<file path="config.mk">
export PLATFORM = ihp-sg13g2
export DESIGN_NAME = fsm_burst_rd
export DESIGN_NICKNAME = d
export VERILOG_FILES = /design/src/rtl/fsm_burst_rd.sv
export SDC_FILE = /design/constraint.sdc
export NUM_CORES = 1
export LEC_CHECK = 0
export ABC_AREA = 1
export BUFFER_PORTS_ARGS = -buffer_cell sg13g2_buf_2
export CAP_MARGIN = 5
export CORE_AREA = 22 22 85 88
export CTS_BUF_LIST = sg13g2_buf_16
export CTS_CLUSTER_DIAMETER = 100
export CTS_CLUSTER_SIZE = 4
export DETAILED_ROUTE_END_ITERATION = 10
export DIE_AREA = 0 0 107 110
export PLACE_DENSITY = 0.61
export SLEW_MARGIN = 20
export SYNTH_ARGS = -nofsm -noshare
export SYNTH_HDL_FRONTEND = slang
export SYNTH_SLANG_ARGS = --single-unit
</file>
<file path="constraint.sdc">
create_clock -name clk -period 2.4 [get_ports clk]
set_input_delay 0.48 -clock clk [delete_from_list [all_inputs] [get_ports clk]]
set_output_delay 0.48 -clock clk [all_outputs]
set_load 0.02 [all_outputs]
</file>
<file path="src/rtl/fsm_burst_rd.sv">
// Burst-read controller: a go/len request issues len+1 read strobes, one per beat, with per-beat ws retry.
// Build option: define FSM_BURST_RD_TMO_EN to add the WS_RETRY retry timeout and the ERR state.
module fsm_burst_rd #(
   parameter int LEN_W    = 4,
   parameter int WS_RETRY = 3
) (
   input  logic             clk,
   input  logic             rst_n,
   input  logic             go,
   input  logic [LEN_W-1:0] len,
   input  logic             ws,
   output logic             rd,
   output logic             ds,
   output logic             last,
   output logic [LEN_W-1:0] beat,
   output logic             busy,
   output logic             err,
   output logic [2:0]       state_dbg
);

   // Request handshake: go acts as valid with an implicit ready of (state == IDLE);
   // go/len seen in any other state are dropped, never queued. ws is only looked at in DLY.
   typedef enum logic [2:0] {
      IDLE = 3'd0,
      READ = 3'd1,
      DLY  = 3'd2,
      DONE = 3'd3,
      ERR  = 3'd4
   } state_e;

   state_e           state_q, state_d;
   logic [LEN_W-1:0] len_q, len_d;
   logic [LEN_W-1:0] beat_q, beat_d;
   logic             rd_q, rd_d;
   logic             ds_q, ds_d;
   logic             last_q, last_d;
   logic             busy_q, busy_d;

`ifdef FSM_BURST_RD_TMO_EN
   localparam int                 RETRY_W    = $clog2(WS_RETRY + 1);
   localparam logic [RETRY_W-1:0] RETRY_LAST = RETRY_W'(WS_RETRY - 1);

   logic [RETRY_W-1:0] retry_q, retry_d;
   logic               err_q, err_d;
`else
   logic unused_ws_retry;
   assign unused_ws_retry = (WS_RETRY > 0);
`endif

   // State register plus the output flops, all on the same async active-low reset
   always_ff @(posedge clk or negedge rst_n) begin
      if (!rst_n) begin
         state_q <= IDLE;
         len_q   <= '0;
         beat_q  <= '0;
         rd_q    <= 1'b0;
         ds_q    <= 1'b0;
         last_q  <= 1'b0;
         busy_q  <= 1'b0;
`ifdef FSM_BURST_RD_TMO_EN
         retry_q <= '0;
         err_q   <= 1'b0;
`endif
      end else begin
         state_q <= state_d;
         len_q   <= len_d;
         beat_q  <= beat_d;
         rd_q    <= rd_d;
         ds_q    <= ds_d;
         last_q  <= last_d;
         busy_q  <= busy_d;
`ifdef FSM_BURST_RD_TMO_EN
         retry_q <= retry_d;
         err_q   <= err_d;
`endif
      end
   end

   // Next-state and datapath decode
   always_comb begin
      state_d = state_q;
      len_d   = len_q;
      beat_d  = beat_q;
`ifdef FSM_BURST_RD_TMO_EN
      retry_d = retry_q;
`endif
      case (state_q)
         IDLE: begin
`ifdef FSM_BURST_RD_TMO_EN
            retry_d = '0;
`endif
            if (go) begin
               state_d = READ;
               len_d   = len;
               beat_d  = '0;
            end
         end
         READ: begin
            state_d = DLY;
         end
         DLY: begin
            if (ws) begin
`ifdef FSM_BURST_RD_TMO_EN
               if (retry_q == RETRY_LAST) begin
                  state_d = ERR;
               end else begin
                  state_d = READ;
                  retry_d = retry_q + 1'b1;
               end
`else
               state_d = READ;
`endif
            end else if (beat_q != len_q) begin
               state_d = READ;
               beat_d  = beat_q + 1'b1;
`ifdef FSM_BURST_RD_TMO_EN
               retry_d = '0;
`endif
            end else begin
               state_d = DONE;
            end
         end
         DONE: begin
            state_d = IDLE;
         end
`ifdef FSM_BURST_RD_TMO_EN
         ERR: begin
            state_d = IDLE;
         end
`endif
         default: begin
            state_d = state_e'(3'bxxx);
         end
      endcase
   end

   // Outputs are decoded from the next state so the registered copies line up with state_q
   always_comb begin
      rd_d   = (state_d == READ);
      ds_d   = (state_d == DONE);
      busy_d = (state_d != IDLE);
      last_d = rd_d && (beat_d == len_d);
`ifdef FSM_BURST_RD_TMO_EN
      err_d  = (state_d == ERR);
`endif
   end

   assign rd        = rd_q;
   assign ds        = ds_q;
   assign last      = last_q;
   assign beat      = beat_q;
   assign busy      = busy_q;
   assign state_dbg = state_q;
`ifdef FSM_BURST_RD_TMO_EN
   assign err       = err_q;
`else
   assign err       = 1'b0;
`endif

`ifndef SYNTHESIS
   a_strobe_excl: assert property (@(posedge clk) disable iff (!rst_n) $onehot0({rd, ds, err}));
   a_last_rd:     assert property (@(posedge clk) disable iff (!rst_n) last |-> rd);
   a_beat_bound:  assert property (@(posedge clk) disable iff (!rst_n) busy |-> (beat <= len_q));
`endif

endmodule

</file>
# Yosys cells after proc, flatten, opt, wreduce, memory -nomap -nowiden
# Index checks and enable logic that the tools add are counted.
# op_classes
n_eq_ne	7
n_addsub	1
muxes	10
reduce_logical	3
# ops
op	n
$mux W4	5
$pmux W3 S4	1
$eq A3 B2 Y1 const B	3
$pmux W4 S2	1
$eq A3 B1 Y1 const B	2
$add A4 B1 Y4 const B	1
$eq A4 B4 Y1	1
$mux W2	2
$ne A4 B4 Y1	1
$logic_not A3 Y1	1
$mux W3	1
$reduce_bool A3 Y1	1
$logic_and A1 B1 Y1	1
# totals
in_bits	8
reg_bits	15
output_inout_bits	12

# Depth between registers and ports, before layout
# Gate-level depths: netlist of the first run.
# logic_depth
word_depth	6
ltp_mapped	12

# Worst setup path before layout of the first run
# No wires, ideal clock.
# synth_path
kind	input -> register
from	input go
to	register last_q, in the netlist last
t_arrival_ns	1.122
slack_ns	1.156
path_stages	8
required_ns	2.278
path_cell_list	nand3_1 -> buf_8 -> o21ai_1 -> nor2b_1 -> nor2_1 -> nor2_1 -> nand3_1 -> nor2b_1
# synth_between
elab_chain_cells	4
elab_cells_between_ends	9
cone_classes	eq/ne: 2; mux: 6; reduce/logical: 1
# synth_rtl
item	line_no	source
from (decl)	9	input logic go,
$mux W3 / $mux W4 (equally long branches)	92	if (go) begin
$pmux W3 S4, or another cell as far along	87	case (state_q)
$eq A3 B1 Y1 / $eq A4 B4 Y1 (equally long branches)	139, 142	
$logic_and A1 B1 Y1 (*)	142	last_d = rd_d && (beat_d == len_d);
via last_d	36	logic last_q, last_d;
to (signal assigned)	70	last_q <= last_d;
to (decl)	36	
# The timed path passes the listed nets; every way through them passes the cells marked *.

# Worst setup path after layout of the first run
# Same ends and word-level chain as after synthesis.

==> reports/metrics.yaml, run 1 <==
cts_tree: "done"
netlist.area_leader.share: 0.496
p_total_uw: 1240
rsz0062_at_grt: "false"
clockRootBuffer: "buf_16"
syn_area_per_cell_um2: 15.0
cpPeakStageDelay_ns: 0.18
drive_above_1_share: 0.228
die_area_um2: 11800
grt_pass1_wl_um: 4410
worstHoldPathType: "register to register"
crit_family: "simple AND/OR/NAND/NOR gates"
peakVddDrop_mv: 3.83
critical_path_class: "input pin to register"
crit_fanout: 7
tapCellCount: 0
slew_violations: 0
syn_inst: 99
yosysSeqAreaShare: 0.496
synth-seq-cells: 15
crit_required_ns: 2.41
power_frac_comb: 0.273
tns_ns: 0
cts_made_buffers: 5
path_cells: "buf_2, nand3_1, buf_1, o21ai_1, nor2b_1, nor2_1, nor2_1, nand3_1, nor2b_1"
critPathBufInv: 2
areaGrowthSynthToFinish_pct: 25.6
period_needed_ns: 1.43
dp.cells: 117
switching_share: 0.266
fin_worst_skew_ns: 0.00119
maxCapViolCount: 0
gr-total-overflow: 0
clkPwrFrac: 0.318
vias: 644
timing.final.hold_violations: 0
status: "completed"
cp-end-kind: "register"
cts_setup_buffers: 0
post_drt_wl_per_cell_um: 22.4
drv_fanout: 0
clockBufferDepth: 2
htreeDepth: 2
netlist_area_um2: 1480
synth_top_area_cell: "dfrbpq_1"
rows: 17
synthTopCellsByArea: "dfrbpq_1 50%, nand2_1 7.8%, nor2_1 6.9%, xnor2_1 4.9%, inv_1 4.4%"
portBuffers: 18
setup_viol: 0
cts_hold_buf: 0
diodes: 0
pwr-share-seq: 0.409
core_area_um2: 4040
fillCellCount: 247
clkTransAtPathRegs_ns: 0.02
power-per-cell-area_nw_per_um2: 667
fmax_ghz: 0.699
cp.arrival_ns: 1.44
clock_sinks: 15
place_hpwl_um: 2260
ant_nets: 0
antenna_found_initial: 0
slew_headroom: 0.911
grt_pass1_vias: 665
worst_pin_slew_ns: 0.222
synth_warnings: 1
period_share: 0.596
io_pins: 20
p_int_uw: 910
grt_usage: 0.0369
stdcell_count: 123
nets: 132
synthesis.nets: 107
start_util: 0.367
critPathSlowestCell: "nand3_1"
cts-resized-gates: 0
first_iter_violations: 53
grt_max_degree: 9
drcViolationCount: 0
yosysMostFrequentCell: "nand2_1"
die-height_um: 110
routabilityCongestion: 0.477
synth.cells.most_frequent: "16 x nand2_1, 15 x dfrbpq_1, 14 x nor2_1, 12 x inv_1, 6 x nand3_1"
multi_input_area_um2: 626
die_w_um: 107
switchingPower_uw: 331
start_kind: "input pin"
wirelength_um: 2750
p_leak_uw: 0.148
clk_latency_ns: 0.13
seqCellArea_um2: 735
ys.flop_type: "dfrbpq_1"
firstDrtPassIters: 4
post_synth_num_cell_types: 24
vias_per_cell: 5.24
-- logic make-up (layout without fill, tap and decap cells) --
family,after synthesis,after routing,synth area share
AO/OA/AOI/OAI,6,6,0.0367
AND/OR/NAND/NOR,52,52,0.295
XOR/XNOR,8,8,0.0783
other,1,1,0.00490
flip-flops,15,15,0.496
multiplexers,1,1,0.0122
buffers and inverters,16,40,0.0771
-- state kept, by name, indices dropped and copies added (netlist names) --
| name | count |
|---|---|
| beat | 4 |
| rd | 1 |
| ds | 1 |
| state_dbg | 3 |
| busy | 1 |
| len_q | 4 |
| last | 1 |
-- layout by cell type, fill, tap and decap left out --
cell type	count
buf_16	5
inv_4	1
nand3b_1	1
or2_1	1
dfrbpq_1	15
nand4_1	1
xnor2_1	5
buf_1	2
buf_2	18
nor3_2	1
nor2b_1	3
inv_1	13
nor2_2	1
nand2_1	16
nor3_1	2
nand2b_1	5
xor2_1	3
nor2_1	14
tielo	1
mux2_1	1
nand2b_2	1
inv_2	1
nand3_1	6
o21ai_1	5
a21oi_1	1
-- metrics by stage --
stage	instance area [um2]	hold slack, ns	util	setup WS [ns]
global route	1860	0.387	0.461	0.799
detailed placement	1630	0.342	0.403	0.835
CTS	1860	0.350	0.461	0.973
finish	1860	0.356	0.461	0.969
floorplan	1480	0.331	-	1.16
global placement	1630	0.334	0.403	0.883
-- worst reg2reg max path: stages, from the launching register on --
cell      delay, ns
dfrbpq_1       0.20
nor2_1         0.07
nand3_1        0.18
buf_1          0.18
o21ai_1        0.18
nor2b_1        0.14
nor2_1         0.04
nor2_1         0.05
nand3_1        0.07
nor2b_1        0.05
-- final timing paths --
check	startpoint	end	slack, ns	cells past startpoint
max in group asynchronous	rst_n	busy	1.51	2
worst max register to register	state_dbg[2]	last	1.11	9
worst min-delay path	state_dbg[2]	state_dbg[2]	0.36	2
min in group asynchronous	rst_n	len_q[2]	0.60	1
worst min register to register	state_dbg[2]	state_dbg[2]	0.36	2
worst max-delay path	go	last	0.97	9
-- power by group through the flow --
stage	Sequential, uW	Clock [uW]	Combinational, uW
after global placement	510	0	335
after CTS	510	400	343
final	508	394	339
after floorplan	529	0	230
after detailed placement	512	0	342
after global routing	520	407	383
-- metal layers --
layer / vias to the layer above / routed length (um) / global-route usage
Metal5: - / 0 / 0
Metal4: 0 / 15 / 0
Metal3: 4 / 1190 / 0.0538
Metal2: 273 / 1540 / 0.0989
Metal1: 367 / - / -
-- final cells by class --
type	instances	share of cell area
Sequential cell	15	0.395
Multi-Input combinational cell	67	0.336
Clock buffer	5	0.122
Timing Repair Buffer	20	0.0955
Inverter	14	0.0448
Tie cell	1	0.00390
Clock inverter	1	0.00292
(Power assumes the default switching activity.)
==> inputs of run 2 (changes only) <==
==> constraint.sdc (replaced) <==
create_clock -name clk -period 1.45 [get_ports clk]
set_input_delay 0.29 -clock clk [delete_from_list [all_inputs] [get_ports clk]]
set_output_delay 0.29 -clock clk [all_outputs]
set_load 0.02 [all_outputs]
==> run 2 against run 1 <==
Effect of this change:
- sequential power rose by 64%
- register-to-register slack lost 0.89 ns
- combinational power is 68% higher
- via count up 0.31%
- critical path type is now register to register
==> reports/metrics.yaml, run 2 (synthesis results as in run 1) <==
place_hpwl_um: 2150
setup_viol: 0
period_needed_ns: 1.23
tapCellCount: 0
cts_tree: "done"
crit_fanout: 6
grt_max_degree: 9
grt_pass1_vias: 709
path_cells: "nor2_1, nand3_1, buf_1, o21ai_1, nor2_1, nor2_2, nand3_1, nor2b_1"
stdcell_count: 125
tns_ns: 0
postLayoutCoreUtil: 0.464
worstHoldPathType: "input pin to register"
vias_per_cell: 5.17
placed_cell_area_um2: 1640
die-height_um: 110
routabilityCongestion: 0.479
period_share: 0.848
worst_pin_slew_ns: 0.240
wirelength_um: 2630
nets: 134
rsz0062_at_grt: "false"
start_kind: "register"
power-per-cell-area_nw_per_um2: 1100
io_pins: 20
vias: 646
cts_setup_buffers: 0
grt_usage: 0.0350
drv_fanout: 0
critical_path_class: "register to register"
drcViolationCount: 0
layout_common_cells: "18 x buf_2, 16 x nand2_1, 15 x dfrbpq_1"
clk_latency_ns: 0.13
areaGrowthSynthToFinish_pct: 26.6
cts_hold_buf: 0
antenna_found_initial: 0
htreeDepth: 2
p_total_uw: 2060
diodes: 0
rows: 17
fin_worst_skew_ns: 0.00247
fmax_ghz: 0.813
first_iter_violations: 40
crit_required_ns: 1.46
dp.cells: 119
slew_violations: 0
cts-resized-gates: 0
cts_made_buffers: 5
drive_above_1_share: 0.224
clkTransAtPathRegs_ns: 0.02
clockBufferDepth: 2
gr-total-overflow: 0
portBuffers: 18
cpPeakStageDelay_ns: 0.23
firstDrtPassIters: 4
clockRootBuffer: "buf_16"
maxCapViolCount: 0
die_w_um: 107
critPathSlowestCell: "nand3_1"
start_util: 0.367
ant_nets: 0
post_drt_wl_per_cell_um: 21.1
final_common_cell: "buf_2"
grt_pass1_wl_um: 4200
stdcell_area_um2: 1880
timing.final.hold_violations: 0
cp.arrival_ns: 1.24
status: "completed"
die_area_um2: 11800
core_area_um2: 4040
clock_sinks: 15
cp-end-kind: "register"
peakVddDrop_mv: 10.4
p_leak_uw: 0.147
slew_headroom: 0.904
-- run 2: changes by cell type in the layout (fill, tap and decap cells not counted), sizes merged --
cell,previous run,this run
buf,25,27
-- run 2: critical path, delay by kind of cell (launching register included) --
kind	cells	cell delay, ns
and+or+nand+nor	6	0.60
AOI/OAI and AO/OA	1	0.16
DFF	1	0.21
buffers and inverters	1	0.15
-- run 2: per-layer routing --
layer   routed length [um]  vias to the layer above  global-route usage
Metal4                   0                        0                   0
Metal5                   0                        -                   0
Metal1                   -                      367                   -
Metal2                1360                      279              0.0837
Metal3                1270                        0              0.0586
-- run 2: metrics by stage --
step | hold slack (ns) | setup slack (ns)
2_1_floorplan | 0.331 | 0.333
3_3_place_gp | 0.331 | 0.176
3_5_place_dp | 0.344 | 0.163
4_1_cts | 0.305 | 0.220
5_1_grt | 0.320 | 0.0790
6_report | 0.316 | 0.220
-- run 2: final timing paths --
check / startpoint / endpoint / slack (ns) / depth (start not counted)
worst max-delay path: state_dbg[0] / last / 0.22 / 8
worst min-delay path: go / state_dbg[2] / 0.32 / 2
worst max register to register: state_dbg[0] / last / 0.22 / 8
worst min register to register: len_q[3] / len_q[3] / 0.35 / 1
max in group asynchronous: rst_n / busy / 0.74 / 2
min in group asynchronous: rst_n / len_q[2] / 0.41 / 1
-- run 2: layout make-up --
type / count / area, um2
Sequential cell: 15 / 735
Timing Repair Buffer: 22 / 192
Clock inverter: 1 / 5.44
Clock buffer: 5 / 227
Inverter: 14 / 83.5
Fill cell: 247 / 2160
Multi-Input combinational cell: 67 / 626
Tie cell: 1 / 7.26
-- run 2: report_power, final --
part           internal, uW  switching, uW
sequential              754           80.2
clock                   503            154
combinational           255            313
